[src/rtl/alu_pkg.sv]
// Shared opcode encoding and default width for the registered ALU.
// Consumers: alu_core, alu_top (optional input stage via ALU_INPUT_REG_EN).
package alu_pkg;

  localparam int ALU_DEFAULT_N = 4;

  typedef enum logic [1:0] {
    ALU_ADD = 2'd0,
    ALU_SUB = 2'd1,
    ALU_AND = 2'd2,
    ALU_OR  = 2'd3
  } alu_op_t;

endpackage

[src/rtl/alu_core.sv]
// Purely combinational four-function ALU; bit N carries the add carry-out
// or the subtract borrow, and is always zero for the logical operations.
module alu_core
  import alu_pkg::*;
#(
  parameter int N = ALU_DEFAULT_N
) (
  input  logic [N-1:0] operand1,
  input  logic [N-1:0] operand2,
  input  alu_op_t      operation,
  output logic [N:0]   value
);

  logic [N:0] ext1;
  logic [N:0] ext2;

  assign ext1 = {1'b0, operand1};
  assign ext2 = {1'b0, operand2};

  // Subtraction wraps mod 2^(N+1), so bit N doubles as "operand1 < operand2".
  always_comb begin
    value = '0;
    case (operation)
      ALU_ADD: value = ext1 + ext2;
      ALU_SUB: value = ext1 - ext2;
      ALU_AND: value = {1'b0, operand1 & operand2};
      ALU_OR:  value = {1'b0, operand1 | operand2};
      default: value = '0;
    endcase
  end

endmodule

[src/rtl/alu_top.sv]
// Registered ALU wrapper: output register always, plus an input register
// stage when ALU_INPUT_REG_EN is defined (latency 2 instead of 1).
module alu_top
  import alu_pkg::*;
#(
  parameter int N = ALU_DEFAULT_N
) (
  input  logic         clk,
  input  logic         reset,
  input  logic [N-1:0] operand1,
  input  logic [N-1:0] operand2,
  input  logic [1:0]   operation,
  output logic [N:0]   result
);

  logic [N-1:0] core_op1;
  logic [N-1:0] core_op2;
  alu_op_t      core_op;
  logic [N:0]   core_value;

`ifdef ALU_INPUT_REG_EN
  logic [N-1:0] op1_q;
  logic [N-1:0] op2_q;
  alu_op_t      op_q;

  // Clearing to ADD 0+0 keeps the first post-reset output at zero.
  always_ff @(posedge clk) begin
    if (!reset) begin
      op1_q <= '0;
      op2_q <= '0;
      op_q  <= ALU_ADD;
    end else begin
      op1_q <= operand1;
      op2_q <= operand2;
      op_q  <= alu_op_t'(operation);
    end
  end

  assign core_op1 = op1_q;
  assign core_op2 = op2_q;
  assign core_op  = op_q;
`else
  assign core_op1 = operand1;
  assign core_op2 = operand2;
  assign core_op  = alu_op_t'(operation);
`endif

  alu_core #(
    .N (N)
  ) u_core (
    .operand1  (core_op1),
    .operand2  (core_op2),
    .operation (core_op),
    .value     (core_value)
  );

  always_ff @(posedge clk) begin
    if (!reset) begin
      result <= '0;
    end else begin
      result <= core_value;
    end
  end

endmodule

[config.mk]
export PLATFORM = ihp-sg13g2
export DESIGN_NAME = alu_top
export DESIGN_NICKNAME = d
export VERILOG_FILES = /design/src/rtl/alu_pkg.sv /design/src/rtl/alu_core.sv /design/src/rtl/alu_top.sv
export SDC_FILE = /design/constraint.sdc
export NUM_CORES = 1
export LEC_CHECK = 0
export ABC_CLOCK_PERIOD_IN_PS = 1820
export BUFFER_PORTS_ARGS = -buffer_cell sg13g2_buf_1
export CORE_AREA = 20 20 83 86
export DETAILED_ROUTE_END_ITERATION = 10
export DIE_AREA = 0 0 103 106
export GPL_ROUTABILITY_DRIVEN = 1
export PLACE_DENSITY = 0.59
export RECOVER_POWER = 50
export REMOVE_ABC_BUFFERS = 1
export SYNTH_ARGS = -nofsm -noshare
export SYNTH_HDL_FRONTEND = slang
export SYNTH_HIERARCHICAL = 1
export SYNTH_SLANG_ARGS = --single-unit
export TNS_END_PERCENT = 5
[constraint.sdc]
create_clock -name clk -period 1.82 [get_ports clk]
set_input_delay 0.182 -clock clk [delete_from_list [all_inputs] [get_ports clk]]
set_output_delay 0.182 -clock clk [all_outputs]
set_load 0.005 [all_outputs]
==> results of run 1 <==
==> kinds of logic after synthesis <==
kind of cell,Yosys count
buffers and inverters,17
other,1
DFF,5
AOI/OAI and AO/OA,39
xor gates and xnor gates,3
muxes,2
and+or+nand+nor,62
==> through the flow <==
stage / setup slack, ps / instance area (um2) / hold slack, ps
floorplan: 195 / 1400 / 269
global placement: 259 / 1590 / 396
detailed placement: 222 / 1590 / 383
CTS: 375 / 1620 / 228
global route: 220 / 1620 / 238
finish: 363 / 1620 / 228
==> cells in the mapped netlist, types with 3 or more instances <==
cell type	count
o21ai_1	15
inv_1	7
a22oi_1	6
dfrbpq_1	5
nand2b_1	3
a21o_1	4
nand3_1	3
or2_1	3
nor3_1	4
nor2_1	11
buf_1	5
nand2_1	12
and2_1	11
a221oi_1	6
a21oi_1	8
==> layout make-up <==
type                            instances  area [um2]
Clock buffer                            3        27.2
Clock inverter                          1        5.44
Fill cell                             259        2150
Inverter                                7        38.1
Multi-Input combinational cell        106        1080
Sequential cell                         5         245
Tie cell                                5        36.3
Timing Repair Buffer                   27         196
==> worst max-delay path by stage <==
| stage | from | endpoint | slack, ps | cells past startpoint |
|---|---|---|---|---|
| after global placement | operation[1] | result[3] | 260 | 10 |
| after floorplan | operation[1] | result[3] | 190 | 8 |
| after global routing | operation[1] | result[3] | 220 | 10 |
| final | operation[1] | result[3] | 360 | 10 |
| after detailed placement | operation[1] | result[3] | 220 | 10 |
| after CTS | operation[1] | result[3] | 370 | 10 |
==> power breakdown <==
part | switching (W) | total, W | internal, W
Combinational | 0.0000737 | 0.000123 | 0.0000492
Clock | 0.0000278 | 0.0000619 | 0.0000339
Sequential | 0.00000104 | 0.000161 | 0.000160
==> critical path: cells and delay by family <==
family	cells	cell delay, ps
AO/OA/AOI/OAI	3	360
buffers and inverters	2	340
AND/OR/NAND/NOR	5	620
==> routing by layer <==
metal   share of wire [%]  global-route usage (%)  vias to the layer above  routed length, um
Metal1                  -                       -                      504                  -
Metal2                 54                    11.7                      427               1640
Metal3                 44                    5.76                       18               1340
Metal4                2.6                       0                        0                 81
Metal5                  0                       0                        -                  0
==> flow_metrics.tcl, run 1 <==
set metrics [dict create \
    layout.cells.most_common "buf_1" \
    clockBufferDepth 2 \
    grt_max_degree 9 \
    dr.pass1.iters 4 \
    whs_endpoint "result[1]" \
    synth_xor_area_share_pct 2.86 \
    postCtsSetupRepairBufs 0 \
    synth_top_cell_area_share_pct 16.1 \
    fin_total_pwr_w 0.000346 \
    core_um2 3770 \
    numPortBuffers 16 \
    synthToLayoutAreaGrowth_pct 6.55 \
    h-tree-depth 1 \
    cp_max_fo 7 \
    utilization_pct 43.0 \
    num_antenna_cells 0 \
    synth_comb_area_leader "simple AND/OR/NAND/NOR gates" \
    synth.distinct_cells 34 \
    ant_nets 0 \
    drc 0 \
    final_nets 167 \
    die_h_um 106 \
    setup_viol 0 \
    worstPathCellList "buf_1 > nand2b_1 > a22oi_1 > a221oi_1 > buf_1 > or4_2 > a21oi_1 > nor4_2 > nand4_1 > and2_1" \
    yosys.area_share.simple_pct 38.3 \
    irDropWorstVdd_mv 0.643 \
    worst_pin_slew_ps 231 \
    nWellTaps 0 \
    synthFlopType "dfrbpq_1" \
    die_w_um 103 \
    drt_iter0_markers 61 \
    hold_viol_final 0 \
    path_class "in2reg" \
    routedWlPerCell_um 19.9 \
    p_leak_nw 136 \
    maxCapViolCount 0 \
    largest_reg_flops 5 \
    layout-drive-gt1-share_pct 7.14 \
    netlist_area_um2 1520 \
    cp-start-kind "input port" \
    place_congestion 0.492 \
    placed_cells 150 \
    viasPerCell 6.16 \
    ys_seq_area_share_pct 16.1 \
    final_cell_mix "buf_1 (27), o21ai_1 (15), nand2_1 (12)" \
    grt_usage_pct 4.14 \
    synth-compound-area-share_pct 27.0 \
    worstPathArrival_ps 1490 \
    postRouteWirelength_mm 3.06 \
    ctsResizeCount 0 \
    timing.final.crit_period_ps 1460 \
    top_register "result" \
    top_regs "result (5)" \
    synthCells 129 \
    num_vias 949 \
    cp-end-kind "flip-flop" \
    grt-ovfl-total 0 \
    status "finished, final reports clean" \
    dieArea_um2 10900 \
    grt_pass1_wl_mm 5.24 \
    cts_made_buffers 3 \
    final_max_slew_viol_count 0 \
    worstPathRequired_ps 1860 \
    synth.avg_cell_area_um2 11.8 \
    fmax_ghz 0.686 \
    rows 16 \
    drv_fanout 0 \
    antenna_found_initial 0 \
    synth_mux_area_share_pct 2.38 \
    hp-start "reset" \
    clk_pin_slew_ps 40 \
    initial_utilization_pct 40.4 \
    worst_path_most_repeated_cell "buf_1" \
    min_path_cells 2 \
    cp_slowest_cell "a221oi_1" \
    tns_ps 0 \
    cts_hold_buf 0 \
    powerDensity_nw_per_um2 213 \
    hp-class "in2reg" \
    slowest_delay_ps 210 \
    first_global_vias 923 \
    ys_top_cells_by_area "dfrbpq_1 (16%), o21ai_1 (8.9%), and2_1 (6.5%)" \
    hpwl_mm 2.50 \
    fin_crit_sh_pct 80.1 \
    ys_warn_count 4 \
    relSlewSlack_pct 90.8 \
    cts.sinks 5 \
    final_cells 154 \
    rsz0062_at_grt "false" \
    ctsRootBufferMaster "buf_2" \
    ys_ff_latch 5 \
    synth_top_cell_by_area "dfrbpq_1" \
    cts_tree "done" \
    ios 17 \
]
Power figures use the tool's default switching activity.
==> run 2: changes to the inputs <==
--- a/config.mk
+++ b/config.mk
@@ -5,13 +5,13 @@
 export SDC_FILE = /design/constraint.sdc
 export NUM_CORES = 1
 export LEC_CHECK = 0
-export ABC_CLOCK_PERIOD_IN_PS = 1820
+export ABC_CLOCK_PERIOD_IN_PS = 1300
 export BUFFER_PORTS_ARGS = -buffer_cell sg13g2_buf_1
 export CORE_AREA = 20 20 83 86
 export DETAILED_ROUTE_END_ITERATION = 10
 export DIE_AREA = 0 0 103 106
 export GPL_ROUTABILITY_DRIVEN = 1
-export PLACE_DENSITY = 0.59
+export PLACE_DENSITY = 0.61
 export RECOVER_POWER = 50
 export REMOVE_ABC_BUFFERS = 1
 export SYNTH_ARGS = -nofsm -noshare
==> constraint.sdc (replaced) <==
create_clock -name clk -period 1.3 [get_ports clk]
set_input_delay 0.13 -clock clk [delete_from_list [all_inputs] [get_ports clk]]
set_output_delay 0.13 -clock clk [all_outputs]
set_load 0.005 [all_outputs]
==> run 2 against run 1 <==
Sequential share of layout area fell by 2.8 points. Clock power increased by 37%. Combinational power increased by 76%.
==> flow_metrics.tcl, run 2 (synthesis gave the netlist of run 1 again) <==
set metrics [dict create \
    status "finished, final reports clean" \
    layout.cells.most_common "buf_1" \
    initial_utilization_pct 40.4 \
    relSlewSlack_pct 91.2 \
    irDropWorstVdd_mv 1.67 \
    cp-start-kind "input port" \
    largest_reg_flops 5 \
    worstPathArrival_ps 1290 \
    die_h_um 106 \
    worst_pin_slew_ps 222 \
    path_class "in2reg" \
    grt_pass1_wl_mm 5.46 \
    p_leak_nw 118 \
    setup_viol 0 \
    place_congestion 0.492 \
    grt_max_degree 9 \
    layout-drive-gt1-share_pct 13.3 \
    fin_crit_sh_pct 96.8 \
    grt_usage_pct 4.26 \
    clk_pin_slew_ps 40 \
    top_regs "result (5)" \
    dp_slack_ps -126 \
    worstPathRequired_ps 1330 \
    cts_tree "done" \
    timing.final.crit_period_ps 1260 \
    rsz0062_at_grt "true" \
    rows 16 \
    powerDensity_nw_per_um2 264 \
    fmax_ghz 0.795 \
    grt-ovfl-total 0 \
    ios 17 \
    routedWlPerCell_um 18.2 \
    first_global_vias 975 \
    final_cell_mix "buf_1 (50), o21ai_1 (15), nand2_1 (12)" \
    hpwl_mm 2.80 \
    ant_nets 0 \
    drc 0 \
    finalWorstSetupSlack_ps 41.7 \
    dr.pass1.iters 4 \
    num_vias 1065 \
    h-tree-depth 1 \
    synthToLayoutAreaGrowth_pct 30.7 \
    utilization_pct 52.8 \
    cp_max_fo 3 \
    dieArea_um2 10900 \
    viasPerCell 5.66 \
    nWellTaps 0 \
    cts.sinks 5 \
    postRouteWirelength_mm 3.42 \
    hold_viol_final 0 \
    top_register "result" \
    ctsRootBufferMaster "buf_2" \
    final_nets 201 \
    clockBufferDepth 2 \
    core_um2 3770 \
    antenna_found_initial 0 \
    numPortBuffers 16 \
    drv_fanout 0 \
    maxCapViolCount 0 \
    final_max_slew_viol_count 0 \
    hp-class "in2reg" \
    die_w_um 103 \
    num_antenna_cells 0 \
    cts_made_buffers 3 \
    cp-end-kind "flip-flop" \
    drt_iter0_markers 53 \
]
-- run 2: cell types whose count changed in the layout (fill, tap and decap cells not counted) --
| cell | change |
|---|---|
| nor4_1 | -1 |
| a21oi_1 | -2 |
| a21oi_2 | +2 |
| buf_16 | +1 |
| buf_1 | +23 |
| buf_2 | +7 |
| buf_8 | +3 |
| nor4_2 | +1 |
-- run 2: area by class of cell --
cell class,instances,area [um2]
tie,5,36.3
fill,243,1780
timing repair buffer,61,543
sequential,5,245
inverter,7,38.1
clock inverter,1,5.44
clock buffer,3,27.2
multi-input combinational,106,1100
-- run 2: path summary, 6_finish.rpt --
| path | cells after the start | slack [ps] | endpoint | startpoint |
|---|---|---|---|---|
| worst min-delay path | 2 | 190 | result[4] | reset |
| worst max-delay path | 10 | 40 | result[3] | operation[0] |
-- run 2: critical path, cell delays in order --
cell and delay [ps]:
buf_16 50, nor2b_2 120, buf_1 100, nor2_2 30
xnor2_1 120, o21ai_1 180, mux2_1 210, nor4_2 110
nand4_1 140, and2_1 90
-- run 2: where the power goes --
group	switching, W	internal (W)
registers	0.00000143	0.000224
clock network	0.0000372	0.0000475
logic	0.000113	0.000103
total	0.000152	0.000374
-- run 2: repair_timing --
action / CTS / global route
hold buffers: 0 / 0
setup endpoints to repair: 0 / 3
gates resized for setup: 0 / 14
setup buffers: 0 / 6
-- run 2: per-stage QoR --
step / std cells / power [W] / instance area [um2] / hold WS (ps) / TNS [ps]
2_1_floorplan: 123 / 0.000331 / 1400 / 217 / -515
3_3_place_gp: 178 / 0.000415 / 1800 / 337 / -243
3_5_place_dp: 178 / 0.000420 / 1800 / 345 / -302
4_1_cts: 182 / 0.000505 / 1840 / 197 / 0
5_1_grt: 188 / 0.000558 / 1990 / 203 / -17.1
6_report: 188 / 0.000526 / 1990 / 188 / 0
-- run 2: per-layer routing --
metal	wire [um]	track usage (%)
Metal4	116	0
Metal3	1450	6.19
Metal2	1850	11.7
Metal5	0	0
==> run 3: changes to the inputs <==
--- a/config.mk
+++ b/config.mk
@@ -5,9 +5,10 @@
 export SDC_FILE = /design/constraint.sdc
 export NUM_CORES = 1
 export LEC_CHECK = 0
-export ABC_CLOCK_PERIOD_IN_PS = 1300
+export ABC_CLOCK_PERIOD_IN_PS = 1100
 export BUFFER_PORTS_ARGS = -buffer_cell sg13g2_buf_1
 export CORE_AREA = 20 20 83 86
+export CTS_CLUSTER_DIAMETER = 40
 export DETAILED_ROUTE_END_ITERATION = 10
 export DIE_AREA = 0 0 103 106
 export GPL_ROUTABILITY_DRIVEN = 1
==> constraint.sdc (replaced) <==
create_clock -name clk -period 1.1 [get_ports clk]
set_input_delay 0.11 -clock clk [delete_from_list [all_inputs] [get_ports clk]]
set_output_delay 0.11 -clock clk [all_outputs]
set_load 0.005 [all_outputs]
==> run 3 against run 2 <==
The flow now finishes with violations (setup timing). Sequential cell count did not move. Sequential power rose by 19%. Routed wire length rose by 15%. Via count rose by 12%. Sequential share of layout area fell by 1.2 points. Largest power group is now combinational cells.
==> flow_metrics.tcl, run 3 (synthesis gave the netlist of run 1 again) <==
set metrics [dict create \
    status "finished with violations" \
    violations "setup timing" \
    finalWorstSetupSlack_ps -209 \
    grt_pass1_wl_mm 6.02 \
    core_um2 3770 \
    nFillCells 229 \
    grt_max_degree 9 \
    cts.sinks 5 \
    maxCapViolCount 0 \
    critPathBufInv 2 \
    hold_viol_final 0 \
    clk_pin_slew_ps 40 \
    postRouteWirelength_mm 3.95 \
    setup_viol 3 \
    crit_path_start "operand1[0]" \
    fin_crit_sh_pct 119 \
    cp_top_family "simple AND/OR/NAND/NOR gates" \
    final_cell_mix "buf_1 (66), buf_2 (15), o21ai_1 (15)" \
    final_max_slew_viol_count 0 \
    layout.cells.most_common "buf_1" \
    timing.final.crit_period_ps 1310 \
    cts_hold_buf 0 \
    ctsRootBufferMaster "buf_2" \
    fin_total_pwr_w 0.000671 \
    design_area_um2 2200 \
    dpl_cell_area_um2 1930 \
    wl_metal3_mm 1.57 \
    hpwl_mm 2.95 \
    p_leak_nw 108 \
    ant_nets 0 \
    ios 17 \
    largest_reg_flops 5 \
    cp_max_fo 5 \
    num_vias 1188 \
    grt_usage_pct 4.73 \
    irDropWorstVdd_mv 1.62 \
    dieArea_um2 10900 \
    final_nets 224 \
    drt_iter0_markers 124 \
    hp-start "reset" \
    worstPathCellList "buf_2 > nand2b_1 > a22oi_1 > a221oi_1 > buf_2 > o21ai_1 > mux2_1 > nor4_2 > nand4_1 > and2_1" \
    cp-start-kind "input port" \
    cp_slowest_cell "mux2_1" \
    initial_utilization_pct 40.4 \
    drt-metal2-wl_mm 2.20 \
    viasPerCell 5.63 \
    top_regs "result (5)" \
    grt-ovfl-total 0 \
    path_class "in2reg" \
    rsz0062_at_grt "true" \
    worstPathRequired_ps 1140 \
    cp-end-kind "flip-flop" \
    antenna_found_initial 0 \
    clockBufferDepth 2 \
    fmax_ghz 0.764 \
    rows 16 \
    cts_tree "done" \
    first_global_vias 1088 \
    drv_fanout 0 \
    nWellTaps 0 \
    synthToLayoutAreaGrowth_pct 44.6 \
    num_antenna_cells 0 \
    layout-drive-gt1-share_pct 16.1 \
    dr.pass1.iters 4 \
    worstPathArrival_ps 1350 \
    place_congestion 0.493 \
    cts_made_buffers 3 \
    top_register "result" \
    powerDensity_nw_per_um2 304 \
    worst_path_most_repeated_cell "buf_2" \
    wl_metal4_um 182 \
    routedWlPerCell_um 18.7 \
    relSlewSlack_pct 92.2 \
    die_w_um 103 \
    h-tree-depth 1 \
    numPortBuffers 16 \
    die_h_um 106 \
    slowest_delay_ps 200 \
    drc 0 \
    hp-class "in2reg" \
    dp_slack_ps -380 \
    worst_pin_slew_ps 197 \
]
==> run 3: cell types whose count changed in the layout (fill, tap and decap cells not counted), sizes merged <==
cell  before  now
buf       64   87
==> run 3: layout make-up <==
| cell class | instances | area [um2] | area share [%] |
|---|---|---|---|
| repair buffers | 84 | 742 | 33.7 |
| tie cells | 5 | 36.3 | 1.65 |
| inverters | 7 | 39.9 | 1.81 |
| clock buffers | 3 | 27.2 | 1.23 |
| flip-flops and latches | 5 | 245 | 11.1 |
| clock inverters | 1 | 5.44 | 0.247 |
| multi-input cells | 106 | 1110 | 50.3 |
==> run 3: worst paths after layout <==
kind                  depth (start not counted)         to  slack, ps
worst max-delay path                         10  result[3]       -210
worst min-delay path                          2  result[4]        160
==> run 3: per-stage QoR <==
stage               utilization (%)  cells  TNS [ps]  hold WS [ps]
floorplan                         -    123     -1050           197
finish                         58.4    211      -476           165
global route                   58.4    211      -662           180
global placement               51.1    194      -718           318
detailed placement             51.1    194     -1020           322
CTS                            54.4    205      -284           172
==> run 3: where the power goes <==
| part | switching [W] | internal [W] | total (W) |
|---|---|---|---|
| sequential | 0.00000167 | 0.000265 | 0.000267 |
| clock | 0.0000452 | 0.0000561 | 0.000101 |
| combinational | 0.000152 | 0.000152 | 0.000303 |
==> run 3: routing by layer <==
| metal | part of all wire (%) | up-vias | global-route usage (%) |
|---|---|---|---|
| Metal1 | - | 621 | - |
| Metal2 | 56 | 519 | 13.4 |
| Metal3 | 40 | 48 | 6.55 |
| Metal4 | 4.6 | 0 | 0 |
| Metal5 | 0 | - | 0 |
==> run 3: timing repair <==
item	CTS	global route
resized for setup	9	12
pin swaps	9	9
setup endpoints to repair	3	3
setup buffers	7	6
